[config.mk]
export PLATFORM = asap7
export DESIGN_NAME = operand_entry_flat
export DESIGN_NICKNAME = d
export VERILOG_FILES = /design/src/rtl/operand_entry_if.sv /design/src/rtl/operand_entry.sv /design/src/flat_wrapper.sv
export SDC_FILE = /design/constraint.sdc
export NUM_CORES = 1
export LEC_CHECK = 0
export BUFFER_PORTS_ARGS = -buffer_cell BUFx2_ASAP7_75t_R
export CAP_MARGIN = 15
export CORE_MARGIN = 1.2
export CORE_UTILIZATION = 54
export CORNER = TC
export DETAILED_ROUTE_END_ITERATION = 16
export PLACE_DENSITY = 0.83
export SLEW_MARGIN = 30
export SYNTH_ARGS = -nofsm -noshare
export SYNTH_HDL_FRONTEND = slang
export SYNTH_SLANG_ARGS = --single-unit
[constraint.sdc]
# times in ps, capacitances in fF
create_clock -name clk -period 330 [get_ports clk]
set_input_delay 33 -clock clk [delete_from_list [all_inputs] [get_ports clk]]
set_output_delay 33 -clock clk [all_outputs]
set_load 5 [all_outputs]
[src/rtl/operand_entry_if.sv]
// Bundle of button/operand signals between the front panel and the operand entry block.
interface operand_entry_if #(
  parameter int NUM_OPS = 2,
  parameter int DIGITS  = 4
);
  logic [DIGITS-1:0]           btn;
  logic [2:0]                  sel;
  logic [1:0]                  mode;
  logic [3:0]                  din;
  logic [NUM_OPS*4*DIGITS-1:0] op_out;
  logic                        upd;
  logic                        sel_err;

  modport master (output btn, sel, mode, din, input op_out, upd, sel_err);
  modport slave  (input btn, sel, mode, din, output op_out, upd, sel_err);
endinterface

[src/rtl/operand_entry.sv]
// Hex operand entry: debounced per-digit buttons increment, decrement, shift in or
// clear the digits of a selected operand register.
module operand_entry #(
  parameter int               NUM_OPS    = 2,
  parameter int               DIGITS     = 4,
  parameter int               DEB_CYCLES = 16,
  parameter logic [4*DIGITS-1:0] INIT    = 16'h6000
) (
  input  logic            clk,
  input  logic            rst_n,
  operand_entry_if.slave  bus
);
  localparam int W = 4 * DIGITS;

  logic [DIGITS-1:0] sync1_q, sync2_q;
  logic [DIGITS-1:0] deb_q, deb_d;
  logic [DIGITS-1:0] p_q, p_d;
  logic [15:0]       cnt_q [DIGITS];
  logic [15:0]       cnt_d [DIGITS];
  logic [W-1:0]      ops_q [NUM_OPS];
  logic [W-1:0]      ops_d [NUM_OPS];
  logic              upd_q, upd_d;
  logic              err_q, err_d;
  logic              sel_ok;

  // Debounce: level flips only after DEB_CYCLES consecutive disagreeing samples.
  always_comb begin
    deb_d = deb_q;
    p_d   = '0;
    for (int i = 0; i < DIGITS; i++) begin
      cnt_d[i] = '0;
      if (sync2_q[i] != deb_q[i]) begin
        if ({1'b0, cnt_q[i]} + 17'd1 == 17'(DEB_CYCLES)) begin
          deb_d[i] = ~deb_q[i];
          p_d[i]   = ~deb_q[i];
        end else begin
          cnt_d[i] = cnt_q[i] + 16'd1;
        end
      end
    end
  end

  assign sel_ok = ({1'b0, bus.sel} < 4'(NUM_OPS));

  always_comb begin
    ops_d = ops_q;
    upd_d = 1'b0;
    err_d = 1'b0;
    if (|p_q) begin
      if (!sel_ok) begin
        err_d = 1'b1;
      end else begin
        for (int k = 0; k < NUM_OPS; k++) begin
          if (k == int'(bus.sel)) begin
            unique case (bus.mode)
              2'b00: begin
                for (int i = 0; i < DIGITS; i++)
                  if (p_q[i]) ops_d[k][i*4 +: 4] = ops_q[k][i*4 +: 4] + 4'd1;
                upd_d = 1'b1;
              end
              2'b01: begin
                for (int i = 0; i < DIGITS; i++)
                  if (p_q[i]) ops_d[k][i*4 +: 4] = ops_q[k][i*4 +: 4] - 4'd1;
                upd_d = 1'b1;
              end
              2'b10: begin
                // Only the least-significant button shifts; the others are inert here.
                if (p_q[0]) begin
                  ops_d[k] = {ops_q[k][W-5:0], bus.din};
                  upd_d    = 1'b1;
                end
              end
              default: begin
                ops_d[k] = INIT;
                upd_d    = 1'b1;
              end
            endcase
          end
        end
      end
    end
  end

  always_ff @(posedge clk or negedge rst_n) begin
    if (!rst_n) begin
      sync1_q <= '0;
      sync2_q <= '0;
      deb_q   <= '0;
      p_q     <= '0;
      upd_q   <= 1'b0;
      err_q   <= 1'b0;
      for (int i = 0; i < DIGITS; i++) cnt_q[i] <= '0;
      for (int k = 0; k < NUM_OPS; k++) ops_q[k] <= INIT;
    end else begin
      sync1_q <= bus.btn;
      sync2_q <= sync1_q;
      deb_q   <= deb_d;
      p_q     <= p_d;
      upd_q   <= upd_d;
      err_q   <= err_d;
      for (int i = 0; i < DIGITS; i++) cnt_q[i] <= cnt_d[i];
      for (int k = 0; k < NUM_OPS; k++) ops_q[k] <= ops_d[k];
    end
  end

  for (genvar gi = 0; gi < NUM_OPS; gi++) begin : g_out
    assign bus.op_out[gi*W +: W] = ops_q[gi];
  end

  assign bus.upd     = upd_q;
  assign bus.sel_err = err_q;
endmodule

[src/flat_wrapper.sv]
// flat-port wrapper written by rule: the top's interface ports become plain ports
module operand_entry_flat 
#(
  parameter int               NUM_OPS    = 2,
  parameter int               DIGITS     = 4,
  parameter int               DEB_CYCLES = 16,
  parameter logic [4*DIGITS-1:0] INIT    = 16'h6000
)
  (clk, rst_n, bus_btn, bus_sel, bus_mode, bus_din, bus_op_out, bus_upd, bus_sel_err);
  operand_entry_if #(.NUM_OPS(NUM_OPS), .DIGITS(DIGITS)) bus_i ();
  input  logic clk;
  input  logic rst_n;
  input wire logic [$bits(bus_i.btn)-1:0] bus_btn;
  input wire logic [$bits(bus_i.sel)-1:0] bus_sel;
  input wire logic [$bits(bus_i.mode)-1:0] bus_mode;
  input wire logic [$bits(bus_i.din)-1:0] bus_din;
  output wire logic [$bits(bus_i.op_out)-1:0] bus_op_out;
  output wire logic [$bits(bus_i.upd)-1:0] bus_upd;
  output wire logic [$bits(bus_i.sel_err)-1:0] bus_sel_err;
  assign bus_i.btn = bus_btn;
  assign bus_i.sel = bus_sel;
  assign bus_i.mode = bus_mode;
  assign bus_i.din = bus_din;
  assign bus_op_out = bus_i.op_out;
  assign bus_upd = bus_i.upd;
  assign bus_sel_err = bus_i.sel_err;
  operand_entry #(.NUM_OPS(NUM_OPS), .DIGITS(DIGITS), .DEB_CYCLES(DEB_CYCLES), .INIT(INIT)) u_core (.clk(clk), .rst_n(rst_n), .bus(bus_i));
endmodule
Word level (Yosys, flattened, before mapping)

Cells that the tools add are included.
W data, S select, Z words.

Word-level logic and storage cells: 131
Flip-flop bits (word level): 114
Output and inout bits: 34
Input bits: 15

Reductions and logical operators: 15
Add/sub/neg operators: 24
Bitwise gates (word level): 4
Order comparisons: 1
Muxes and demuxes: 46
Equality and inequality tests: 20

Operators by type and width:

| operator                | number |
|---|---|
| $mux W16                | 10 |
| $pmux W16 S3            | 2 |
| $add A16 B1 Y17 const B | 4 |
| $eq A17 B5 Y1 const B   | 4 |
| $add A16 B1 Y16 const B | 4 |
| $mux W4                 | 16 |
| $reduce_and A6 Y1       | 8 |
| $add A4 B1 Y4 const B   | 8 |
| $sub A4 B1 Y4 const B   | 8 |
| $mux W1                 | 18 |
| $ne A2 B1 Y1 const B    | 9 |
| $reduce_and A2 Y1       | 4 |
| $ne A1 B1 Y1            | 4 |
| $not A1 Y1              | 4 |
| $reduce_or A4 Y1        | 1 |
| $eq A2 B3 Y1 const A    | 1 |
| $logic_not A3 Y1        | 1 |
| $lt A3 B2 Y1 const B    | 1 |
| $eq A2 B1 Y1 const B    | 1 |
| $eq A2 B2 Y1 const B    | 1 |
| $logic_not A2 Y1        | 1 |

Longest topological paths before layout

Gate-level depths: netlist of the first run.

Depth in word-level cells: 8
Mapped depth: 8
Gate-level depth less buffers: 8

Least setup slack after synthesis of the first run

OpenSTA, ideal clock, no wires.

Path kind: reg2reg
From: reg u_core.cnt_q[1] (netlist bit)
To: reg u_core.cnt_q[4] (netlist bit)
Required time: 308.1 ps
Buffers on the path: 1
Setup slack: -28.7 ps
Library setup time: 21.9 ps
Stages on the path, launching flop included: 8
Arrival time: 336.8 ps
Clock period less this slack: 358.7 ps
Cells stage by stage: DFFASRHQNx1 OR5x1 OR5x1 OR2x2 BUFx6f XOR2x2 OR4x1 AND4x2

RTL lines:

| element     | line                | RTL |
|---|---|---|
| from (decl) | operand_entry.sv:18 | `logic [15:0] cnt_q [DIGITS];` |

==> flow_metrics.py, run 1 <==
metrics = {
    "cells_and_area": {
        "drive_gt1_frac": 0.310,
        "nets": 875,
        "syn2layout_area_growth_pct": 23.1,
        "insertedDiodeCount": 0,
    },
    "logic_synthesis": {
        "async_flop_share": 1.00,
        "synth_top_area_share": 0.468,
        "synth.area.top_cells": "DFFASRHQNx1 (47%), AND3x1 (5.5%), NAND2x1 (4.7%)",
        "ys_seq_area_frac": 0.468,
        "syn_area_per_cell_um2": 0.151,
        "yosysWarningCount": 1,
        "synth.ff_latch_count": 114,
        "postSynthCellCount": 614,
        "synth-compound-area-share": 0.165,
        "synthXorXnorAreaFrac": 0.0468,
        "synth_common_cells": "DFFASRHQNx1 (114), INVx1 (62), AND3x1 (58)",
        "synthFlopType": "DFFASRHQNx1",
        "yosys.area_share.simple": 0.256,
        "synth_cell_type_count": 38,
        "yosysTopAreaCell": "DFFASRHQNx1",
        "syn-cell-area_um2": 92.4,
        "synth_comb_area_leader": "simple AND/OR/NAND/NOR gates",
        "synth-adder-area-share": 0.0177,
        "yosysMostFrequentCell": "DFFASRHQNx1",
    },
    "power": {
        "combPwrFrac": 0.115,
        "finalPower_uw": 839,
        "ir_drop_uv": 3460,
        "p_sw_uw": 224,
        "swShare": 0.267,
        "p_seq_frac": 0.326,
        "p_per_area_mw_per_mm2": 7380,
        "pwr-share-clk": 0.559,
        "p_int_uw": 615,
        "p_leak_uw": 0.0892,
    },
    "die": {
        "die_x_um": 15.5,
        "io_pins": 49,
        "dieHeight_um": 15.5,
        "start_util": 0.560,
        "core_um2": 165,
        "die-area_um2": 240,
        "placement_rows": 47,
    },
    "detailed_routing": {
        "wl_um": 1770,
        "routed-via-count": 6875,
        "wl_m2_um": 619,
        "via_per_inst": 7.19,
        "wl_m3_um": 928,
        "avgRoutedWirePerCell_um": 1.85,
        "wl_m4_um": 187,
        "firstDrtPassIters": 4,
        "antenna_left": 0,
        "drcViolationCount": 0,
        "drtIter0Drc": 237,
    },
    "critical_path": {
        "worstPathArrival_ps": 386,
        "crit_top_cell": "OR5x1",
        "reg2reg_depth": 6,
        "path_class": "reg2reg",
        "max_stage_delay_ps": 61,
        "regToRegSetupSlack_ps": 10,
        "cp_top_family": "simple AND/OR/NAND/NOR gates",
        "crit_chain": "OR5x1, OR5x1, OR2x2, XOR2x2, OR4x1, AND4x2",
        "path_max_fanout": 7,
        "crit_buf_inv": 0,
        "regToRegStartpoint": "u_core.cnt_q[4]$_DFF_PN0_",
        "required_ps": 396,
        "crit_slowest_cell": "DFFASRHQNx1",
        "endpoint_kind": "flop",
        "start_kind": "flop",
        "rr_endpoint": "u_core.cnt_q[4]$_DFF_PN0_",
    },
    "clocking": {
        "cts_sinks": 114,
        "clock_path_buffers": 2,
        "insertion_delay_ps": 82,
        "numCtsBuffers": 17,
        "h-tree-depth": 4,
        "cts_root_buffer": "BUFx4",
        "cts.clk_slew.worst_paths_ps": 13,
        "cts_tree": "done",
    },
    "sta": {
        "finalMaxSlewViolations": 0,
        "maxSlewHeadroom": 0.421,
        "worstMarginPinSlew_ps": 185,
        "clock.fmax_mhz": 3130,
        "hold_viol": 0,
        "fin_skew_ps": 4.51,
        "rsz0062_at_grt": "no",
        "setup_violations": 0,
        "layout_min_cycle_time_ps": 320,
        "whs_ps": 4.34,
        "period_share": 0.970,
        "setup-tns-final_ps": 0,
    },
    "outcome": {
        "outcome": "complete, no violations",
    },
    "worst_hold_path": {
        "hp-class": "in2reg",
        "hold_start": "bus_sel[1]",
        "min_to": "u_core.bus.upd$_DFF_PN0_",
        "hold_depth": 4,
    },
    "place": {
        "hpwl_um": 1250,
        "place_congestion": 0.562,
        "port-buffer-count": 48,
    },
    "global_routing": {
        "grt_pass1_wl_um": 2940,
        "grt_usage": 0.0911,
        "grt-ovfl-total": 0,
        "grt_pass1_vias": 6290,
        "grt_max_degree": 44,
    },
    "run": {
        "cap_violations": 0,
    },
}
-- metrics by stage --
stage	utilization	instances	cell area, µm²	worst slack [ps]
after global placement	0.646	901	107	8.05
final	0.689	956	114	10.0
after global routing	0.689	956	114	2.76
after CTS	0.687	951	113	3.02
after floorplan	-	727	97.4	-24.9
after detailed placement	0.646	901	107	1.18
-- cells in the final DEF, fill, tap and decap left out, types with 2 or more instances in the layout --
master       synthesis  routed
XOR2x2              18      18
AOI21x1             14      14
AO21x1              11      11
BUFx8                0       5
NOR3x1               2       2
XNOR2x2              9       9
OR2x2               22      22
INVx1               62      62
OA211x2             11      11
AND2x2              28      28
AOI211x1             3       3
OA21x2              15      15
BUFx10               0      19
AO22x1              12      12
FAx1                 8       8
DFFASRHQNx1        114     114
OR4x1               15      15
NOR2x1              17      17
OAI21x1             33      33
OR5x1                7       7
AND5x1              10      10
BUFx6f               2       2
TIEHIx1              1     114
AO32x1               9       9
OR3x1               33      33
OAI22x1              2       2
BUFx2               17      74
AND4x1               9       9
AO221x1              7       7
BUFx3                1      52
NAND2x1             50      50
AO222x2              5       5
NAND3x1              3       3
AND3x1              58      58
-- flip-flops by register name (all words and copies together) (netlist names) --
register / count
u_core.bus.op_out: 32
u_core.bus.sel_err: 1
u_core.bus.upd: 1
u_core.cnt_q: 64
u_core.deb_q: 4
u_core.p_q: 4
u_core.sync1_q: 4
u_core.sync2_q: 4
-- how the worst max path moves through the flow --
stage | startpoint | endpoint | slack (ps) | cells after the start
final | u_core.cnt_q[4]$_DFF_PN0_ | u_core.cnt_q[4]$_DFF_PN0_ | 10 | 6
after global routing | u_core.cnt_q[3]$_DFF_PN0_ | u_core.cnt_q[4]$_DFF_PN0_ | 3 | 6
after CTS | u_core.cnt_q[4]$_DFF_PN0_ | u_core.cnt_q[4]$_DFF_PN0_ | 3 | 6
after detailed placement | u_core.cnt_q[4]$_DFF_PN0_ | u_core.cnt_q[4]$_DFF_PN0_ | 1 | 6
after global placement | u_core.cnt_q[4]$_DFF_PN0_ | u_core.cnt_q[4]$_DFF_PN0_ | 8 | 6
after floorplan | u_core.cnt_q[32]$_DFF_PN0_ | u_core.p_q[1]$_DFF_PN0_ | -25 | 8
-- routing by layer --
| layer | track usage | part of all wire |
|---|---|---|
| M2 | 0.209 | 0.35 |
| M3 | 0.187 | 0.52 |
| M4 | 0.0280 | 0.11 |
| M5 | 0.0205 | 0.019 |
| M6 | 0 | 0 |
| M7 | 0 | 0 |
-- power groups by stage --
stage | Combinational, µW | Clock (µW) | Sequential (µW)
6_report | 96.7 | 469 | 274
5_1_grt | 102 | 487 | 274
4_1_cts | 95.2 | 472 | 274
3_5_place_dp | 90.5 | 0 | 279
3_3_place_gp | 89.1 | 0 | 279
2_1_floorplan | 62.5 | 0 | 281
-- area by class of cell --
| class | instances | area (µm²) |
|---|---|---|
| Clock inverter | 2 | 0.160 |
| Inverter | 62 | 2.71 |
| Multi-Input combinational cell | 417 | 44.8 |
| Tap cell | 94 | 2.74 |
| Sequential cell | 114 | 43.2 |
| Tie cell | 114 | 4.99 |
| Clock buffer | 27 | 5.00 |
| Timing Repair Buffer | 126 | 10.1 |
| Fill cell | 774 | 51.4 |
-- worst min-delay path, cell delays in order --
cell and delay (ps):
BUFx2 13, OR2x2 24, OR2x2 22, INVx1 7
-- what timing repair did --
action,in CTS,in global routing
hold endpoints to repair,52,4
gates resized for setup,0,0
hold buffers,21,4
setup buffers,0,1
endpoints found under the setup margin,0,1
-- cells by family after synthesis --
group           count (synthesis)
buf+inv                        82
xor+xnor                       27
other cells                     1
simple gates                  256
fa+ha+maj                       8
compound gates                126
flops                         114
(Power assumes the default switching activity.)
==> run 2, diff against run 1 <==
--- a/config.mk
+++ b/config.mk
@@ -12,6 +12,8 @@
 export CORNER = TC
 export DETAILED_ROUTE_END_ITERATION = 16
 export PLACE_DENSITY = 0.83
+export RECOVER_POWER = 50
+export SETUP_SLACK_MARGIN = 40.0
 export SLEW_MARGIN = 30
 export SYNTH_ARGS = -nofsm -noshare
 export SYNTH_HDL_FRONTEND = slang
==> run 2 against run 1 <==
  * Setup slack improved by 1.6 ps
  * Critical path depth rose by 1
  * Sequential cell count did not move
  * Largest cell class unchanged
  * Maximum frequency increased by 0.51%
  * Global-route usage grew 0.38 points
  * Clock power barely moved
  * First-iteration DRC count is 20% lower
  * Power increased by 0.51%
  * Clock skew increased by 0.60 ps
  * Highest routed layer unchanged
==> flow_metrics.py, run 2 (synthesized netlist as in run 1, its figures left out) <==
metrics = {
    "global_routing": {
        "grt_pass1_vias": 6449,
        "grt_usage": 0.0949,
        "grt_pass1_wl_um": 3060,
        "grt_max_degree": 51,
        "grt-ovfl-total": 0,
    },
    "critical_path": {
        "regToRegStartpoint": "u_core.cnt_q[2]$_DFF_PN0_",
        "crit_chain": "OR5x1, OR5x1, BUFx3, NAND2x1, OA21x2, OR4x1, AND4x2",
        "reg2reg_depth": 7,
        "crit_slowest_cell": "DFFASRHQNx1",
        "crit_top_cell": "OR5x1",
        "required_ps": 396,
        "path_class": "reg2reg",
        "max_stage_delay_ps": 61,
        "crit_buf_inv": 1,
        "path_max_fanout": 4,
        "worstPathArrival_ps": 385,
        "rr_endpoint": "u_core.cnt_q[4]$_DFF_PN0_",
        "regToRegSetupSlack_ps": 12,
        "cp_top_family": "simple AND/OR/NAND/NOR gates",
        "endpoint_kind": "flop",
        "start_kind": "flop",
    },
    "cells_and_area": {
        "fin_util": 0.713,
        "mostFrequentLayoutCells": "DFFASRHQNx1 (114), TIEHIx1 (114), BUFx3 (78), BUFx2 (77), INVx1 (61)",
        "insertedDiodeCount": 0,
        "regMostFlops": "u_core.cnt_q",
        "fill_cells": 748,
        "syn2layout_area_growth_pct": 27.3,
        "nets": 908,
        "postLayoutCellArea_um2": 118,
        "largest_reg_flops": 64,
        "drive_gt1_frac": 0.351,
    },
    "place": {
        "pre_cts_slack_ps": 7.95,
        "place_area_um2": 107,
        "port-buffer-count": 48,
        "hpwl_um": 1300,
        "place_congestion": 0.581,
    },
    "sta": {
        "fin_skew_ps": 5.11,
        "setup_violations": 0,
        "maxSlewHeadroom": 0.309,
        "hold_viol": 0,
        "whs_ps": 10.2,
        "rsz0062_at_grt": "yes",
        "clock.fmax_mhz": 3140,
        "period_share": 0.965,
        "finalMaxSlewViolations": 0,
        "layout_min_cycle_time_ps": 318,
        "worstMarginPinSlew_ps": 221,
        "worst_slack_ps": 11.7,
        "setup-tns-final_ps": 0,
    },
    "detailed_routing": {
        "wl_m2_um": 626,
        "routed-via-count": 7130,
        "wl_m3_um": 1010,
        "drtIter0Drc": 189,
        "wl_um": 1850,
        "via_per_inst": 7.19,
        "drcViolationCount": 0,
        "avgRoutedWirePerCell_um": 1.87,
        "firstDrtPassIters": 4,
        "wl_m4_um": 180,
        "antenna_left": 0,
    },
    "clocking": {
        "cts_tree": "done",
        "cts_root_buffer": "BUFx4",
        "h-tree-depth": 4,
        "numCtsBuffers": 17,
        "cts_sinks": 114,
        "cts.clk_slew.worst_paths_ps": 15,
        "insertion_delay_ps": 83,
        "clock_path_buffers": 2,
    },
    "run": {
        "cap_violations": 0,
    },
    "power": {
        "p_leak_uw": 0.0980,
        "p_per_area_mw_per_mm2": 7170,
        "ir_drop_uv": 3560,
    },
    "die": {
        "start_util": 0.560,
        "io_pins": 49,
        "die-area_um2": 240,
        "dieHeight_um": 15.5,
        "die_x_um": 15.5,
        "core_um2": 165,
        "placement_rows": 47,
    },
    "worst_hold_path": {
        "hold_start": "bus_sel[2]",
        "hold_depth": 3,
        "hp-class": "in2reg",
        "min_to": "u_core.bus.sel_err$_DFF_PN0_",
    },
    "outcome": {
        "outcome": "complete, no violations",
    },
}
run 2: worst max-delay path by stage:
stage,startpoint,endpoint,depth (start not counted)
floorplan,u_core.cnt_q[32]$_DFF_PN0_,u_core.p_q[1]$_DFF_PN0_,8
global placement,u_core.cnt_q[16]$_DFF_PN0_,u_core.cnt_q[30]$_DFF_PN0_,6
detailed placement,u_core.cnt_q[16]$_DFF_PN0_,u_core.cnt_q[30]$_DFF_PN0_,6
CTS,u_core.cnt_q[2]$_DFF_PN0_,u_core.cnt_q[4]$_DFF_PN0_,6
global route,u_core.cnt_q[3]$_DFF_PN0_,u_core.cnt_q[4]$_DFF_PN0_,7
finish,u_core.cnt_q[2]$_DFF_PN0_,u_core.cnt_q[4]$_DFF_PN0_,7
run 2: repair_timing:
item                       in CTS  in global routing
hold endpoints to repair       32                  5
setup endpoints to repair      26                 35
setup buffers                  22                 12
hold buffers                   19                  5
pin swaps                      25                 26
resized for setup               9                  8
run 2: worst reg2reg max path, stage delays in order, from the launching register on:
cell	delay (ps)
DFFASRHQNx1	61
OR5x1	54
OR5x1	55
BUFx3	29
NAND2x1	19
OA21x2	26
OR4x1	21
AND4x2	36
run 2: through the flow:
stage          total power [µW]  instances
4_1_cts                     844        974
2_1_floorplan               344        727
6_report                    843        991
3_5_place_dp                369        902
5_1_grt                     864        991
3_3_place_gp                368        902
run 2: layout make-up:
type,count,area [µm²],area share
clock buffer,25,4.75,0.0404
clock inverter,6,0.496,0.00421
inverter,62,2.73,0.0232
multi-input combinational,417,45.7,0.388
sequential,114,43.2,0.367
tap,94,2.74,0.0233
tie,114,4.99,0.0424
timing repair buffer,159,13.1,0.111
run 2: routing by layer:
layer | GRT usage | vias up | share of wire
M7 | 0 | - | 0
M6 | 0 | 0 | 0
M5 | 0.0207 | 0 | 0.017
M4 | 0.0228 | 46 | 0.097
M3 | 0.207 | 503 | 0.55
M2 | 0.209 | 3995 | 0.34
M1 | - | 2586 | -
run 2: where the power goes:
group	internal (µW)	leakage [µW]	switching [µW]
Clock	300	0.00754	172
Sequential	268	0.0179	5.81
Combinational	39.5	0.0725	58.0
Total	607	0.0980	236
==> run 3, diff against run 2 <==
--- a/config.mk
+++ b/config.mk
@@ -13,6 +13,7 @@
 export DETAILED_ROUTE_END_ITERATION = 16
 export PLACE_DENSITY = 0.83
 export RECOVER_POWER = 50
+export REMOVE_ABC_BUFFERS = 1
 export SETUP_SLACK_MARGIN = 40.0
 export SLEW_MARGIN = 30
 export SYNTH_ARGS = -nofsm -noshare
==> run 3 against run 2 <==
  * Sequential power hardly changed
  * Routed wire length stayed put
  * Register-to-register slack worse by 3 ps
  * Combinational power is 0.5% higher
  * First-iteration DRC count is 4.8% lower
  * Global-route usage is 0.057 points lower
  * Clock-buffer cell count is 1 higher
  * Cell count is 0.30% lower
  * Clock skew is 0.28 ps lower
  * Design area is 0.72% lower
  * Critical path depth is 1 lower
  * Largest cell class unchanged
==> flow_metrics.py, run 3 (synthesized netlist as in run 1, its figures left out) <==
metrics = {
    "outcome": {
        "outcome": "complete, no violations",
    },
    "clocking": {
        "cts_tree": "done",
        "clock_path_buffers": 2,
        "h-tree-depth": 4,
        "numCtsBuffers": 17,
        "cts_root_buffer": "BUFx4",
        "cts.clk_slew.worst_paths_ps": 13,
        "insertion_delay_ps": 83,
        "cts_sinks": 114,
    },
    "cells_and_area": {
        "regMostFlops": "u_core.cnt_q",
        "largest_reg_flops": 64,
        "insertedDiodeCount": 0,
        "mostFrequentLayoutCells": "DFFASRHQNx1 (114), TIEHIx1 (114), BUFx2 (80), BUFx3 (76), INVx1 (61)",
        "fill_cells": 793,
        "fin_util": 0.707,
        "nets": 904,
        "drive_gt1_frac": 0.343,
        "syn2layout_area_growth_pct": 26.4,
    },
    "sta": {
        "setup_violations": 0,
        "worstMarginPinSlew_ps": 181,
        "worst_slack_ps": 9.08,
        "finalMaxSlewViolations": 0,
        "maxSlewHeadroom": 0.435,
        "whs_ps": 5.20,
        "layout_min_cycle_time_ps": 321,
        "period_share": 0.972,
        "fin_skew_ps": 4.83,
        "clock.fmax_mhz": 3120,
        "rsz0062_at_grt": "yes",
        "hold_viol": 0,
    },
    "power": {
        "p_sw_uw": 234,
        "swShare": 0.280,
        "p_int_uw": 601,
        "combPwrFrac": 0.117,
        "p_seq_frac": 0.327,
        "p_leak_uw": 0.0957,
        "pwr-share-clk": 0.555,
        "finalPower_uw": 836,
        "ir_drop_uv": 3420,
        "p_per_area_mw_per_mm2": 7150,
    },
    "detailed_routing": {
        "drcViolationCount": 0,
        "drtIter0Drc": 180,
        "wl_m4_um": 196,
        "wl_m2_um": 634,
        "via_per_inst": 7.09,
        "firstDrtPassIters": 4,
        "avgRoutedWirePerCell_um": 1.88,
        "routed-via-count": 7003,
        "antenna_left": 0,
        "wl_um": 1850,
        "wl_m3_um": 988,
    },
    "critical_path": {
        "regToRegSetupSlack_ps": 9,
        "reg2reg_depth": 6,
        "endpoint_kind": "flop",
        "path_max_fanout": 7,
        "required_ps": 396,
        "start_kind": "flop",
        "worstPathArrival_ps": 386,
        "path_class": "reg2reg",
    },
    "place": {
        "hpwl_um": 1290,
        "place_congestion": 0.594,
        "pre_cts_slack_ps": 4.33,
        "port-buffer-count": 48,
    },
    "die": {
        "io_pins": 49,
        "core_um2": 165,
        "dieHeight_um": 15.5,
        "start_util": 0.560,
        "die_x_um": 15.5,
        "placement_rows": 47,
        "die-area_um2": 240,
    },
    "global_routing": {
        "grt-ovfl-total": 0,
        "grt_max_degree": 39,
        "grt_pass1_vias": 6580,
        "grt_usage": 0.0943,
        "grt_pass1_wl_um": 3020,
    },
    "run": {
        "cap_violations": 0,
    },
    "worst_hold_path": {
        "hp-class": "in2reg",
        "hold_depth": 3,
    },
}
run 3: cell count changes in the layout (fill, tap and decap cells not counted), moves of 2 or more:
cell,delta
BUFx6f,-3
BUFx3,-2
NAND2x2,-3
NAND2x1,+3
BUFx2,+3
run 3: path summary, 6_finish.rpt:
kind / startpoint / endpoint
min reg2reg: u_core.sync1_q[2]$_DFF_PN0_ / u_core.sync2_q[2]$_DFF_PN0_
min: bus_sel[1] / u_core.bus.sel_err$_DFF_PN0_
max: u_core.cnt_q[0]$_DFF_PN0_ / u_core.cnt_q[4]$_DFF_PN0_
min in group asynchronous: rst_n / u_core.bus.op_out[29]$_DFFE_PN1P_
max in group asynchronous: rst_n / u_core.cnt_q[17]$_DFF_PN0_
max reg2reg: u_core.cnt_q[0]$_DFF_PN0_ / u_core.cnt_q[4]$_DFF_PN0_
run 3: through the flow:
step                      TNS [ps]  instances  area, µm²
after global routing             0        988        117
after detailed placement         0        905        107
final                            0        988        117
after floorplan               -969        707       95.8
after global placement           0        905        107
after CTS                        0        975        116
run 3: area by class of cell:
class / instances / area [µm²] / area share
clock inverter: 6 / 0.510 / 0.00437
inverter: 62 / 2.73 / 0.0233
multi-input combinational: 417 / 45.4 / 0.389
timing repair buffer: 155 / 12.6 / 0.107
tap: 94 / 2.74 / 0.0235
clock buffer: 26 / 4.69 / 0.0402
tie: 114 / 4.99 / 0.0427
sequential: 114 / 43.2 / 0.370
run 3: timing repair:
action                                  in CTS  in global routing
pin swaps                                   42                 14
endpoints found under the setup margin      29                 28
hold buffers                                23                  2
resized for setup                            9                  2
hold endpoints to repair                    52                  2
setup buffers                               15                 11
run 3: layer usage:
layer / up-vias / part of all wire / track usage
M6: 0 / 0 / 0
M4: 40 / 0.11 / 0.0243
M1: 2580 / - / -
M5: 0 / 0.018 / 0.0217
M2: 3914 / 0.34 / 0.206
M7: - / 0 / 0
M3: 469 / 0.53 / 0.206
run 3: worst max-delay path, cell delays in order, from the launching register on:
cell and delay, ps:
DFFASRHQNx1 61, OR5x1 53, OR5x1 60, OR2x6 36, XOR2x2 36, OR4x1 22, AND4x2 35
run 3: power by group through the flow:
stage	clock network, µW	logic, µW	registers, µW
global route	482	103	274
global placement	0	88.9	279
CTS	468	96.1	274
finish	464	98.0	274
floorplan	0	58.2	281
detailed placement	0	90.6	279
